==> config.mk <==
export PLATFORM = asap7
export DESIGN_NAME = seg14_scan_decoder
export DESIGN_NICKNAME = d
export VERILOG_FILES = /design/src/rtl/seg14_scan_decoder.sv
export SDC_FILE = /design/constraint.sdc
export NUM_CORES = 1
export LEC_CHECK = 0
export BUFFER_PORTS_ARGS = -buffer_cell BUFx2_ASAP7_75t_R
export CAP_MARGIN = 30
export CORE_AREA = 1.2 1.2 18.7 18.9
export CORNER = TC
export CTS_BUF_LIST = BUFx4_ASAP7_75t_R BUFx8_ASAP7_75t_R BUFx16f_ASAP7_75t_R
export CTS_CLUSTER_DIAMETER = 10
export DETAILED_ROUTE_END_ITERATION = 10
export DIE_AREA = 0 0 19.9 20.1
export PLACE_DENSITY_LB_ADDON = 0.2
export REMOVE_ABC_BUFFERS = 1
export SYNTH_ARGS = -nofsm -noshare
export SYNTH_HDL_FRONTEND = slang
export SYNTH_SLANG_ARGS = --single-unit
==> constraint.sdc <==
# times in ps, capacitances in fF
create_clock -name clk -period 520 [get_ports clk]
set_input_delay 104 -clock clk [delete_from_list [all_inputs] [get_ports clk]]
set_output_delay 104 -clock clk [all_outputs]
set_load 1 [all_outputs]
==> src/rtl/seg14_scan_decoder.sv <==
// rtl/seg14_scan_decoder.sv - 14-segment scan decoder with shadow/visible character banks
module seg14_scan_decoder (
  input  logic        clk,
  input  logic        rst,
  input  logic [11:0] sel,
  input  logic [13:0] segm,
  input  logic        clear,
  input  logic [3:0]  rd_idx,
  output logic [4:0]  rd_char,
  output logic        frame_valid,
  output logic        frame_done,
  output logic        err_sel,
  output logic        err_seq,
  output logic        err_pat
);

  localparam logic HUNT    = 1'b0;
  localparam logic CAPTURE = 1'b1;

  logic [11:0] sel_q;
  logic [13:0] segm_q;
  logic        state;
  logic [3:0]  e;
  logic [3:0]  l;
  logic [4:0]  shadow  [12];
  logic [4:0]  visible [12];

  logic [4:0]  code;
  logic        pat_bad;
  logic [3:0]  idx;
  logic        sel_any;
  logic        sel_multi;
  logic [4:0]  rd_next;

  always_comb begin
    pat_bad = 1'b0;
    case (segm_q)
      14'b00000000000000: code = 5'd0;
      14'b11101111000000: code = 5'd1;
      14'b10011110000000: code = 5'd2;
      14'b10111101000000: code = 5'd3;
      14'b01101111000000: code = 5'd4;
      14'b10010000010010: code = 5'd5;
      14'b01101100101000: code = 5'd6;
      14'b11111100000000: code = 5'd7;
      14'b10110111000000: code = 5'd8;
      14'b10000000010010: code = 5'd9;
      default: begin
        code    = 5'd31;
        pat_bad = 1'b1;
      end
    endcase
  end

  // Index is only meaningful when sel_q is one-hot; sel_multi gates it otherwise.
  always_comb begin
    idx = 4'd0;
    for (int k = 0; k < 12; k++)
      if (sel_q[k]) idx = 4'(k);
  end

  assign sel_any   = |sel_q;
  assign sel_multi = |(sel_q & (sel_q - 12'd1));

  always_comb begin
    rd_next = 5'd0;
    for (int k = 0; k < 12; k++)
      if (rd_idx == 4'(k)) rd_next = visible[k];
  end

  always_ff @(posedge clk) begin
    if (rst) begin
      sel_q       <= '0;
      segm_q      <= '0;
      state       <= HUNT;
      e           <= 4'd0;
      l           <= 4'd0;
      rd_char     <= 5'd0;
      frame_valid <= 1'b0;
      frame_done  <= 1'b0;
      err_sel     <= 1'b0;
      err_seq     <= 1'b0;
      err_pat     <= 1'b0;
      for (int k = 0; k < 12; k++) begin
        shadow[k]  <= 5'd0;
        visible[k] <= 5'd0;
      end
    end else begin
      sel_q      <= sel;
      segm_q     <= segm;
      frame_done <= 1'b0;
      rd_char    <= rd_next;

      // Clear first so a coinciding error event below still wins.
      if (clear) begin
        err_sel <= 1'b0;
        err_seq <= 1'b0;
        err_pat <= 1'b0;
      end

      if (sel_any && sel_multi) begin
        err_sel <= 1'b1;
        state   <= HUNT;
        e       <= 4'd0;
      end else if (sel_any) begin
        if (state == HUNT) begin
          if (idx == 4'd0) begin
            shadow[0] <= code;
            if (pat_bad) err_pat <= 1'b1;
            e     <= 4'd1;
            l     <= 4'd0;
            state <= CAPTURE;
          end
        end else if (idx == e) begin
          shadow[e] <= code;
          l         <= e;
          if (pat_bad) err_pat <= 1'b1;
          if (e == 4'd11) begin
            // Last digit bypasses the shadow so the whole frame lands in one edge.
            for (int k = 0; k < 12; k++)
              visible[k] <= (k == 11) ? code : shadow[k];
            frame_valid <= 1'b1;
            frame_done  <= 1'b1;
            e           <= 4'd0;
          end else begin
            e <= e + 4'd1;
          end
        end else if (idx == l) begin
          shadow[l] <= code;
          if (pat_bad) err_pat <= 1'b1;
        end else begin
          err_seq <= 1'b1;
          state   <= HUNT;
          e       <= 4'd0;
        end
      end
    end
  end

endmodule

**Word level (Yosys, flattened, before mapping)**

Memory sizes are Yosys's and may differ from the RTL's.
Index checks and enable logic that the tools add are counted.
Widths: inputs -> output; s select.

- $add $sub $neg: 2
- Equal/unequal tests: 25
- Multiplexer cells: 97
- Bitwise logic cells: 15
- Reductions and logical operators: 15

Operators with widths:

| cell | number |
|---|---|
| $mux 5 | 27 |
| $eq 14x14->1 const B | 7 |
| $mux 4 | 20 |
| $pmux 5 s10 | 1 |
| $mux 1 | 49 |
| $eq 14x13->1 const B | 2 |
| $reduce_or 12->1 | 2 |
| $eq 4x4->1 const B | 5 |
| $eq 4x3->1 const B | 4 |
| $logic_not 14->1 | 1 |
| $or 1x1->1 | 13 |
| $and 12x12->12 | 1 |
| $sub 12x1->12 const B | 1 |
| $reduce_or 10->1 | 1 |
| $reduce_or 5->1 | 2 |
| $eq 4x2->1 const B | 2 |
| $eq 4x4->1 | 2 |
| $logic_not 4->1 | 2 |
| $reduce_and 5->1 | 1 |
| $add 4x1->4 const B | 1 |
| $eq 4x1->1 const B | 1 |
| $reduce_and 4->1 | 1 |
| $reduce_bool 2->1 | 2 |
| $ne 3x3->1 const B | 1 |
| other kinds (5) | 5 |

- Bits in registers: 45
- Bits in writable memories: 120
- Input bits: 33
- Logic and storage cells: 167
- Memories kept: 2

Memories:

| memory | depth | width | read ports | clocked after Yosys merged registers in | wr ports | line | text |
|---|---|---|---|---|---|---|---|
| shadow | 12 | 5 | 11 | 0 | 12 | 25 | `logic [4:0] shadow [12];` |
| visible | 12 | 5 | 12 | 0 | 12 | 26 | `logic [4:0] visible [12];` |

**Longest topological paths before layout**

Gate-level depths: netlist (run 1).

- Word-level depth: 21
- Depth in mapped cells: 13
- Gate-level depth less buffers: 9

**Worst setup path before layout (run 1)**

OpenSTA, ideal clock, no wires.

- Kind: reg-to-reg
- From: register sel_q[6]
- To: memory shadow[4][4]
- Arrival: 435.9 ps
- Required time: 499.9 ps
- Setup slack: 64.0 ps
- Cell stages (with the launch flop): 12
- Buffers on the path: 2
- Clock period less this slack: 456.0 ps
- Cells stage by stage: DFFHQNx1 -> AND4x1 -> XNOR2x2 -> OA31x2 -> OR3x1 -> OR4x1 -> OR3x1 -> BUFx3 -> OAI22x1 -> BUFx6f -> AND4x1 -> AO21x1

RTL lines:

| element | line | text |
|---|---|---|
| start: declaration | 20 | `logic [11:0] sel_q;` |
| start signal: assignment | 89 | `sel_q <= sel;` |
| end: declaration | 25 |  |

==> results of run 1 <==
## routing by layer
| metal | wire, um | up-vias |
|---|---|---|
| M7 | 0 | - |
| M6 | 0 | 0 |
| M5 | 32 | 0 |
| M4 | 146 | 39 |
| M3 | 1119 | 343 |
| M2 | 924 | 3923 |
| M1 | - | 2763 |
## flip-flops by register name (all words and copies together), names as in the netlist
name,cells
err_sel,1
e,4
visible,60
sel_q,12
err_seq,1
err_pat,1
frame_done,1
segm_q,14
shadow,55
frame_valid,1
l,4
state,1
rd_char,5
## Yosys cell counts, drive strengths merged
library cell,n,share of area
AND2,46,0.038
AND3,23,0.019
AND4,56,0.055
AND5,4,0.0045
AO21,74,0.063
AO22,1,0.0014
AO31,1,0.0022
AO32,4,0.0045
AOI21,6,0.0067
AOI22,1,0.0014
BUF,49,0.040
DFFHQN,160,0.45
INV,55,0.023
MAJ,1,0.0013
NAND2,15,0.013
NAND3,6,0.012
NOR2,63,0.053
NOR3,1,0.0015
OA21,13,0.013
OA211,34,0.038
OA22,16,0.022
OA222,4,0.0067
OA31,3,0.0063
OAI21,10,0.011
OAI22,61,0.085
OR2,7,0.0058
OR3,24,0.020
OR4,6,0.0060
XNOR2,2,0.0031
## critical path, cell delays in order (launching register included)
cell and delay, ps:
DFFHQNx1 74, AND4x2 45, OR3x1 33, OA31x2 31, OR3x1 34, OR4x1 54, OR3x1 68, OAI22x1 70
AND4x1 45, AO21x1 17
## power by group through the flow
stage / Sequential [W] / Clock (W) / Combinational (W)
detailed placement: 0.000383 / 0 / 0.0000458
CTS: 0.000372 / 0.000412 / 0.0000459
global placement: 0.000383 / 0 / 0.0000454
global route: 0.000371 / 0.000425 / 0.0000480
finish: 0.000372 / 0.000409 / 0.0000457
floorplan: 0.000383 / 0 / 0.0000305
## cell type report
cell class,instances,area (sq um)
Fill cell,1426,189.5
Sequential cell,160,46.66
Clock buffer,20,5.686
Inverter,55,2.406
Multi-Input combinational cell,482,51.58
Timing Repair Buffer,62,5.103
Clock inverter,11,1.400
Tap cell,130,3.791
## logic make-up (layout without fill, tap and decap cells)
family	after synthesis	in the layout
AND/OR/NAND/NOR	251	251
XOR/XNOR	2	2
adder cells (fa/ha/maj)	1	1
flip-flops	160	160
AO/OA/AOI/OAI	228	228
buffers and inverters	104	148
## metrics by stage
step / power [W] / utilization
floorplan: 0.0004136 / -
global placement: 0.0004283 / 0.3578
detailed placement: 0.0004288 / 0.3578
CTS: 0.0008300 / 0.3810
global route: 0.0008438 / 0.3810
finish: 0.0008266 / 0.3810
## worst paths after layout
kind                            endpoint  slack (ps)  cells after the start
max           shadow[8][2]$_SDFFCE_PN0P_          27                      9
min                segm_q[12]$_SDFF_PP0_          14                      2
max reg2reg   shadow[8][2]$_SDFFCE_PN0P_          27                      9
min reg2reg  visible[1][7]$_SDFFCE_PN0P_          47                      1
==> results by group, run 1 <==
Outcome
  – Outcome: completed

Cells and area
  – Commonest non-fill, non-tap cell in the layout: DFFHQNx1
  – Synth-to-Final Area Change: 11.25%
  – Commonest cells after routing, fill and taps aside: DFFHQNx1, AO21x1, NOR2x1, OAI22x1, INVx1
  – Finished Layout Cells: 920
  – Diode count: 0
  – Fin area: 116.6 sq um
  – Final #Nets: 811
  – Share of cells above drive strength 1: 0.2975

Die
  – Site Rows: 65
  – Top Ports: 43
  – Die span in x: 19.90 um
  – Full die area: 400.0 sq um
  – Core area: 306.1 sq um
  – Die Y: 20.10 um
  – Initial Util: 0.3425

GRT
  – Vias in the first global route: 6,498
  – M2 Resource Use GR: 0.1581
  – Largest net degree at the start of global routing: 47
  – First-pass GRT wire length: 3.423 mm
  – GRT Max-Usage Layer: M2
  – Total track usage: 0.06748
  – Grt M3 use: 0.1381
  – Gr ovfl total: 0
  – M4 Use GR: 0.01837

Place
  – Detailed-placement wirelength estimate: 1.570 mm
  – DP Area: 109.5 sq um
  – Placed cell count: 889
  – Dpl ws: 32.53 ps
  – Buffers on Ports: 42
  – GP Congestion: 0.5632

Detailed routing
  – Avg WL per Cell: 2.415 um
  – Drt pass-1 iters: 4
  – Routed WL: 2.222 mm
  – Vias/cell: 7.683
  – ANT nets after route: 0
  – Iter 0 DRT Violations: 160
  – DRC: 0
  – Routed vias: 7,068

Timing
  – Min Tclk post-route: 492.8 ps
  – FMAX: 2.029 GHz
  – Final Skew: 8.112 ps
  – Setup WS post-layout: 27.21 ps
  – Setup tns final: 0 ps
  – Tcrit/Tclk final: 0.9477
  – Setup violators final: 0
  – Final Max Tran Viols: 0
  – RSZ-0062 raised after global routing: no
  – Worst slew pin tran: 196.3 ps
  – Slew headroom: 0.3867
  – Hold slack: 14.25 ps
  – Fin. Hold Viols: 0

Yosys
  – Syn. warnings: 1
  – Yosys reg bits: 160
  – Post-synthesis simple-gate area fraction: 0.2270
  – Post-synthesis xor/xnor area fraction: 0.003060
  – Library cells used by synthesis: 37
  – Syn Std Cell Area: 104.8 sq um
  – Post-synthesis compound-gate area fraction: 0.2606
  – Post-synthesis cell count: 746
  – Syn avg cell area: 0.1405 sq um
  – Largest family of logic cells by synthesized area: compound AO/OA/AOI/OAI gates
  – Adder-cell share of the synthesized area: 0.001252
  – Sequential-to-total area share from yosys stat: 0.4451

Min path
  – Hold Crit Class: in2reg
  – Hold path start: segm[12]

Clocking
  – Post-cts sizing count: 0
  – CTS Buf Count: 17
  – Max clock buf depth: 2
  – Root Driver: BUFx4
  – Worst-path clk slew: 17 ps
  – Worst skew pair latency: 108 ps
  – Hold_buf cts: 0
  – H-tree depth: 4
  – CTS tree: done
  – Setup bufs post-CTS: 0
  – CTS Sinks: 160

Power and ir drop
  – Combinational share of power: 0.055
  – Switching pwr: 0.0001953 W
  – Pwr Density: 7088 nW/um^2
  – Seq pwr share: 0.449
  – Int Pwr: 0.0006312 W
  – Clk pwr share: 0.495
  – P_leak: 106.3 nW
  – Switching share of total power: 0.2362
  – Peak VDD IR: 3.892 mV

Setup path
  – Critical path arrival: 583 ps
  – CP startpoint: sel_q[11]$_SDFF_PP0_
  – Req. time, crit path: 610 ps
  – Kind of end point of the critical path: register
  – Startpoint Class: register
  – Worst r2r src: sel_q[11]$_SDFF_PP0_
  – Max FO, Critical Path: 11
  – Crit path kind: reg2reg

Flow run
  – Max-Cap Viols: 0
Note: power is estimated with default switching activity, not from simulation.
==> run 2, diff against run 1 <==
--- a/config.mk
+++ b/config.mk
@@ -5,14 +5,15 @@
 export SDC_FILE = /design/constraint.sdc
 export NUM_CORES = 1
 export LEC_CHECK = 0
+export ABC_AREA = 1
 export BUFFER_PORTS_ARGS = -buffer_cell BUFx2_ASAP7_75t_R
 export CAP_MARGIN = 30
-export CORE_AREA = 1.2 1.2 18.7 18.9
+export CORE_AREA = 1.2 1.2 18.1 18.3
 export CORNER = TC
 export CTS_BUF_LIST = BUFx4_ASAP7_75t_R BUFx8_ASAP7_75t_R BUFx16f_ASAP7_75t_R
 export CTS_CLUSTER_DIAMETER = 10
 export DETAILED_ROUTE_END_ITERATION = 10
-export DIE_AREA = 0 0 19.9 20.1
+export DIE_AREA = 0 0 19.3 19.5
 export PLACE_DENSITY_LB_ADDON = 0.2
 export REMOVE_ABC_BUFFERS = 1
 export SYNTH_ARGS = -nofsm -noshare
==> constraint.sdc (replaced) <==
# times in ps, capacitances in fF
create_clock -name clk -period 450 [get_ports clk]
set_input_delay 90 -clock clk [delete_from_list [all_inputs] [get_ports clk]]
set_output_delay 90 -clock clk [all_outputs]
set_load 1 [all_outputs]
==> run 2 against run 1 <==
  * Wire length fell by 4.7%
  * Synthesized cell count up 12%
  * Register-to-register slack got worse by 19 ps
  * Worst hold slack worse by 12 ps
  * Die area decreased by 5.9%
  * Maximum frequency grew 12%
  * Sequential power up 15%
  * Setup slack worse by 19 ps
  * Final cell count rose by 19%
  * Sequential cell count stayed put
  * Power grew 21%
  * Critical path depth rose by 6
==> results by group, run 2 <==
Setup path
  – Max incr delay on CP: 67 ps (-6 ps)
  – Kind of end point of the critical path: register
  – CP Cell Sequence: NAND2x2 -> NOR2x2 -> AND2x2 -> AO21x1 -> NAND3x2 -> NOR2x2 -> AND2x4 -> INVx1 -> NOR2x2 -> NAND2x1 -> OAI21x1 -> BUFx6f -> INVx1 -> OAI21x1 -> OAI22x1
  – Startpoint Class: register
  – Critical path arrival: 530 ps (-53 ps)
  – Crit path kind: reg2reg
  – Critical path's slowest cell: DFFHQNx1
  – Largest delay share family, worst path: simple AND/OR/NAND/NOR gates
  – Max FO, Critical Path: 19 (+8)
  – FF-to-FF setup slack: 8 ps (-19 ps)
  – Req. time, crit path: 538 ps (-72 ps)
  – Crit path buf inv count: 3 (+3)
  – CP dominant cell by count: NOR2x2

Detailed routing
  – M4 wire length: 141 um (-3.4%)
  – Drt pass-1 iters: 4 (unchanged)
  – Avg WL per Cell: 1.932 um (-20%)
  – Routed vias: 7,153 (+1.2%)
  – M3 WL post-DR: 1.035 mm (-7.5%)
  – DRC: 0 (unchanged)
  – Iter 0 DRT Violations: 215 (+34%)
  – Routed WL: 2.118 mm (-4.7%)
  – ANT nets after route: 0 (unchanged)
  – WL M2: 920 um (-0.43%)
  – Vias/cell: 6.526 (-15%)

Min path
  – Hold Crit Class: in2reg

GRT
  – Largest net degree at the start of global routing: 43 (-8.5%)
  – Grt M3 use: 0.1328 (-0.005368)
  – GRT Max-Usage Layer: M2
  – M4 Use GR: 0.02408 (+0.005704)
  – First-pass GRT wire length: 3.283 mm (-4.1%)
  – Gr ovfl total: 0 (unchanged)
  – Total track usage: 0.06873 (+0.001249)
  – M2 Resource Use GR: 0.1675 (+0.009383)
  – Vias in the first global route: 6,414 (-1.3%)

Yosys
  – Ranking of synthesized cells by area: DFFHQNx1, OAI21x1, AO22x1
  – Yosys reg bits: 160 (unchanged)
  – Most common cell in the netlist: INVx1
  – Syn Std Cell Area: 111.7 sq um (+6.5%)
  – Library cells used by synthesis: 41 (+11%)
  – Yosys top cell by area: DFFHQNx1
  – Post-synthesis cell count: 838 (+12%)
  – Syn. warnings: 1 (unchanged)
  – Syn avg cell area: 0.1332 sq um (-5.2%)
  – Area share of the largest cell type after synthesis: 0.4179 (-0.02720)
  – Sequential-to-total area share from yosys stat: 0.4179 (-0.02720)
  – Most used DFF post-synth: DFFHQNx1
  – Commonest cells in the netlist: INVx1, DFFHQNx1, OAI21x1
  – Post-synth ARST share: 0 (unchanged)

Cells and area
  – Fillers: 1,406 (-1.4%)
  – Commonest non-fill, non-tap cell in the layout: INVx1
  – Diode count: 0 (unchanged)
  – Largest regs: visible x60, shadow x55, segm_q x14
  – Reg with most FFs: visible
  – Commonest cells after routing, fill and taps aside: INVx1, DFFHQNx1, OAI21x1, AO22x1, BUFx2
  – Final #Nets: 992 (+22%)
  – Share of cells above drive strength 1: 0.2644 (-0.03307)
  – Synth-to-Final Area Change: 17.72%
  – Max reg flops: 60 (unchanged)
  – Fin area: 131.4 sq um (+13%)

Power and ir drop
  – Peak VDD IR: 3.766 mV (-3.2%)
  – P_leak: 123.3 nW (+16%)
  – Combinational share of power: 0.064 (+0.009)
  – Switching pwr: 0.0002322 W (+19%)
  – Switching share of total power: 0.2322 (-0.004063)
  – Pwr Density: 7607 nW/um^2 (+7.3%)
  – Int Pwr: 0.0007676 W (+22%)
  – Seq pwr share: 0.429 (-0.020)
  – Clk pwr share: 0.506 (+0.011)

Die
  – Initial Util: 0.3959 (+0.05342)
  – Core area: 282.0 sq um (-7.9%)
  – Top Ports: 43 (unchanged)
  – Die Y: 19.50 um (-3.0%)
  – Die span in x: 19.30 um (-3.0%)
  – Full die area: 376.4 sq um (-5.9%)
  – Site Rows: 62 (-4.6%)

Clocking
  – CTS Buf Count: 17 (unchanged)
  – Max clock buf depth: 2 (unchanged)
  – Worst-path clk slew: 16 ps (about the same)
  – Root Driver: BUFx4
  – H-tree depth: 4 (unchanged)
  – Worst skew pair latency: 109 ps (about the same)
  – CTS Sinks: 160 (unchanged)
  – CTS tree: done

Outcome
  – Outcome: completed

Timing
  – Final Max Tran Viols: 0 (unchanged)
  – RSZ-0062 raised after global routing: yes
  – Fin. Hold Viols: 0 (unchanged)
  – Tcrit/Tclk final: 0.9816 (+0.03392)
  – FMAX: 2.264 GHz (+12%)
  – Final Skew: 8.214 ps (+0.1015 ps)
  – Setup tns final: 0 ps (unchanged)
  – Worst slew pin tran: 148.0 ps (-48.27 ps)
  – Slew headroom: 0.5375 (+0.1508)
  – Setup violators final: 0 (unchanged)
  – Min Tclk post-route: 441.7 ps (-51.07 ps)

Place
  – Buffers on Ports: 42 (unchanged)
  – DP Area: 119.5 sq um (+9.1%)
  – Detailed-placement wirelength estimate: 1.558 mm (-0.78%)
  – GP Congestion: 0.5433 (-3.5%)

Flow run
  – Max-Cap Viols: 0 (unchanged)
==> run 2: final timing paths <==
kind	end	depth (start not counted)	startpoint
worst min register to register	shadow[7][4]$_SDFFCE_PN0P_	1	shadow[7][4]$_SDFFCE_PN0P_
worst min-delay path	segm_q[3]$_SDFF_PP0_	2	segm[3]
worst max register to register	shadow[7][2]$_SDFFCE_PN0P_	15	sel_q[5]$_SDFF_PP0_
worst max-delay path	shadow[7][2]$_SDFFCE_PN0P_	15	sel_q[5]$_SDFF_PP0_
==> run 2: what timing repair did <==
action                                 CTS  global route
setup endpoints to repair                0            53
setup buffers                            0            26
gates resized for setup                  0             8
endpoints found under the hold margin    0            25
hold buffers                             0            25
==> run 2: power by group through the flow <==
stage               combinational (W)  clock (W)  sequential (W)
global route                0.0000680   0.000526        0.000429
floorplan                   0.0000427          0        0.000443
CTS                         0.0000601   0.000512        0.000429
finish                      0.0000644   0.000506        0.000429
detailed placement          0.0000599          0        0.000442
global placement            0.0000599          0        0.000442
==> run 2: stage by stage <==
step,utilization,hold slack [ps],worst slack (ps),power (W),std cells
detailed placement,0.4239,51.45,6.187,0.0005024,1013
finish,0.4660,2.274,8.285,0.0009999,1096
global placement,0.4239,51.39,11.79,0.0005023,1013
CTS,0.4503,0.02930,4.115,0.001001,1045
floorplan,-,49.50,-125.6,0.0004858,805
global route,0.4660,0.6985,-4.326,0.001022,1096
==> run 2: routing by layer <==
metal,vias up,share of wire
M7,-,0
M1,3016,-
M4,28,0.067
M6,0,0
M3,233,0.49
M5,0,0.0094
M2,3876,0.43
==> run 2: cell families (layout without fill, tap and decap cells) <==
kind of cell,count (synthesis),after routing,share of synthesized area
AOI/OAI and AO/OA,229,229,0.2486
xor gates and xnor gates,3,3,0.004309
adders and majority gates,1,1,0.001175
buffers and inverters,224,358,0.1013
DFF,160,160,0.4179
and+or+nand+nor,221,221,0.2267
==> run 2: layout make-up <==
| type | count | area [sq um] | area share |
|---|---|---|---|
| clock buffers | 23 | 6.430 | 0.04892 |
| multi-input cells | 454 | 53.87 | 0.4099 |
| flip-flops and latches | 160 | 46.66 | 0.3550 |
| well taps | 124 | 3.616 | 0.02751 |
| inverters | 191 | 8.442 | 0.06423 |
| clock inverters | 9 | 1.035 | 0.007876 |
| repair buffers | 135 | 11.39 | 0.08663 |
==> run 3, diff against run 2 <==
--- a/config.mk
+++ b/config.mk
@@ -16,6 +16,7 @@
 export DIE_AREA = 0 0 19.3 19.5
 export PLACE_DENSITY_LB_ADDON = 0.2
 export REMOVE_ABC_BUFFERS = 1
+export SETUP_SLACK_MARGIN = 40.0
 export SYNTH_ARGS = -nofsm -noshare
 export SYNTH_HDL_FRONTEND = slang
 export SYNTH_SLANG_ARGS = --single-unit
==> run 3 against run 2 <==
  * Clock-buffer cell count did not move
  * Combinational power is 5.7% higher
  * Register-to-register slack better by 17 ps
  * Critical path type unchanged
==> results by group, run 3 (synthesized netlist as in run 2, its figures left out) <==
Outcome
  – Outcome: completed

Die
  – Die span in x: 19.30 um (unchanged)
  – Site Rows: 62 (unchanged)
  – Initial Util: 0.3959 (unchanged)
  – Full die area: 376.4 sq um (unchanged)
  – Die Y: 19.50 um (unchanged)
  – Core area: 282.0 sq um (unchanged)
  – Top Ports: 43 (unchanged)

Clocking
  – Worst-path clk slew: 15 ps (about the same)
  – Max clock buf depth: 2 (unchanged)
  – CTS Buf Count: 17 (unchanged)
  – H-tree depth: 4 (unchanged)
  – Root Driver: BUFx4
  – Worst skew pair latency: 107 ps (about the same)
  – CTS Sinks: 160 (unchanged)
  – CTS tree: done

Power and ir drop
  – Pwr Density: 7376 nW/um^2 (-3.0%)
  – P_leak: 134.6 nW (+9.2%)
  – Peak VDD IR: 3.929 mV (+4.3%)

Detailed routing
  – M3 WL post-DR: 1.100 mm (+6.3%)
  – Iter 0 DRT Violations: 136 (-37%)
  – Avg WL per Cell: 1.988 um (+2.8%)
  – DRC: 0 (unchanged)
  – Routed vias: 7,363 (+2.9%)
  – ANT nets after route: 0 (unchanged)
  – WL M2: 961 um (+4.5%)
  – Routed WL: 2.234 mm (+5.5%)
  – M4 wire length: 151 um (+7.1%)
  – Drt pass-1 iters: 4 (unchanged)
  – Vias/cell: 6.551 (+0.37%)

Flow run
  – Max-Cap Viols: 0 (unchanged)

Setup path
  – Largest delay share family, worst path: simple AND/OR/NAND/NOR gates
  – CP Cell Sequence: BUFx3 -> BUFx6f -> INVx3 -> AOI21x1 -> OAI21x1 -> AOI21x1 -> OAI21x1 -> NAND2x1 -> NAND3x1 -> NOR2x1 -> NAND2x1 -> OAI21x1 -> NOR2x2 -> BUFx6f -> NAND3x1 -> OAI21x1
  – Crit path kind: reg2reg
  – CP dominant cell by count: OAI21x1
  – Worst r2r src: sel_q[5]$_SDFF_PP0_
  – FF-to-FF path depth: 16 (+1)
  – CP startpoint: sel_q[5]$_SDFF_PP0_
  – Max incr delay on CP: 65 ps (-2 ps)
  – FF-to-FF setup slack: 26 ps (+17 ps)
  – Req. time, crit path: 540 ps (+2 ps)
  – Crit path buf inv count: 4 (+1)
  – Critical path's slowest cell: DFFHQNx1
  – Max FO, Critical Path: 10 (-9)
  – Kind of end point of the critical path: register
  – R2R Path End: shadow[1][3]$_SDFFCE_PN0P_
  – Startpoint Class: register
  – Critical path arrival: 514 ps (-15 ps)

Timing
  – FMAX: 2.357 GHz (+4.1%)
  – Setup violators final: 0 (unchanged)
  – RSZ-0062 raised after global routing: yes
  – Slew headroom: 0.5322 (-0.005314)
  – Worst slew pin tran: 149.7 ps (+1.700 ps)
  – Final Skew: 7.398 ps (-0.8162 ps)
  – Tcrit/Tclk final: 0.9430 (-0.03862)
  – Hold slack: 3.291 ps (+1.016 ps)
  – Fin. Hold Viols: 0 (unchanged)
  – Final Max Tran Viols: 0 (unchanged)
  – Setup tns final: 0 ps (unchanged)
  – Min Tclk post-route: 424.3 ps (-17.38 ps)

GRT
  – Total track usage: 0.07045 (+0.001720)
  – Gr ovfl total: 0 (unchanged)
  – Largest net degree at the start of global routing: 43 (unchanged)
  – Vias in the first global route: 6,609 (+3.0%)
  – First-pass GRT wire length: 3.363 mm (+2.4%)

Cells and area
  – Final #Nets: 1,020 (+2.8%)
  – Reg with most FFs: visible
  – Diode count: 0 (unchanged)
  – Max reg flops: 60 (unchanged)
  – Largest regs: visible x60, shadow x55, segm_q x14
  – Commonest non-fill, non-tap cell in the layout: INVx1
  – Share of cells above drive strength 1: 0.3080 (+0.04360)
  – Commonest cells after routing, fill and taps aside: INVx1, DFFHQNx1, OAI21x1, BUFx2, BUFx3
  – End-of-flow core utilization: 0.4823 (+0.01623)
  – Fin area: 136.0 sq um (+3.5%)
  – Synth-to-Final Area Change: 21.82%
  – Fillers: 1,397 (-0.64%)

Place
  – GP Congestion: 0.5433 (unchanged)
  – DP Area: 119.5 sq um (unchanged)
  – Detailed-placement wirelength estimate: 1.558 mm (unchanged)
  – Buffers on Ports: 42 (unchanged)

Min path
  – Worst hold path depth: 2 (unchanged)
  – Hold path start: segm[3]
  – Endpoint of the worst hold path: segm_q[3]$_SDFF_PP0_
  – Hold Crit Class: in2reg
run 3: cell types whose count changed in the layout (fill, tap and decap cells not counted), moves of 3 or more:
cell | before | now
BUFx6f | 6 | 25
AO22x1 | 69 | 55
AO22x2 | 0 | 14
BUFx3 | 58 | 62
INVx1 | 186 | 182
AO21x1 | 14 | 11
AO21x2 | 5 | 8
run 3: metal layers:
layer / GRT usage / share of wire
M7: 0 / 0
M6: 0 / 0
M5: 0.01132 / 0.0090
M4: 0.02408 / 0.068
M3: 0.1393 / 0.49
M2: 0.1685 / 0.43
run 3: per-stage QoR:
step | power, W | setup slack, ps | cells
global placement | 0.0005023 | 11.79 | 1013
floorplan | 0.0004858 | -125.6 | 805
CTS | 0.001005 | 25.95 | 1078
global route | 0.001026 | 8.690 | 1124
detailed placement | 0.0005024 | 6.187 | 1013
finish | 0.001003 | 25.66 | 1124
run 3: repair_timing:
| item | in CTS | in global routing |
|---|---|---|
| endpoints found under the hold margin | 0 | 25 |
| setup buffers | 31 | 13 |
| hold buffers | 0 | 25 |
| pin swaps | 24 | 30 |
| endpoints found under the setup margin | 96 | 115 |
| resized for setup | 27 | 51 |
| cloned | 2 | 8 |
run 3: worst max path at each step:
stage	slack, ps	to	cells past startpoint
2_1_floorplan	-126	shadow[0][0]$_SDFFCE_PN0P_	15
3_3_place_gp	12	shadow[0][0]$_SDFFCE_PN0P_	15
3_5_place_dp	6	shadow[0][0]$_SDFFCE_PN0P_	15
4_1_cts	26	shadow[5][1]$_SDFFCE_PN0P_	15
5_1_grt	9	shadow[1][0]$_SDFFCE_PN0P_	16
6_report	26	shadow[1][3]$_SDFFCE_PN0P_	16
run 3: worst reg2reg max path: stages (launching register included):
cell and delay, ps:
DFFHQNx1 65, BUFx3 30, BUFx6f 18, INVx3 7, AOI21x1 9, OAI21x1 16
AOI21x1 14, OAI21x1 25, NAND2x1 22, NAND3x1 27, NOR2x1 28, NAND2x1 24
OAI21x1 29, NOR2x2 32, BUFx6f 33, NAND3x1 18, OAI21x1 11
run 3: layout make-up:
cell class	count	area (sq um)	share of cell area
multi-input cells	455	54.60	0.4014
inverters	191	8.529	0.06271
clock buffers	23	6.430	0.04727
well taps	124	3.616	0.02658
flip-flops and latches	160	46.66	0.3430
clock inverters	9	1.035	0.007611
repair buffers	162	15.15	0.1114
run 3: where the power goes:
part           switching (W)  leakage (nW)  internal [W]
clock network       0.000192          11.0      0.000314
registers         0.00000368          35.2      0.000426
logic              0.0000381          88.4     0.0000299
total               0.000234           135      0.000770
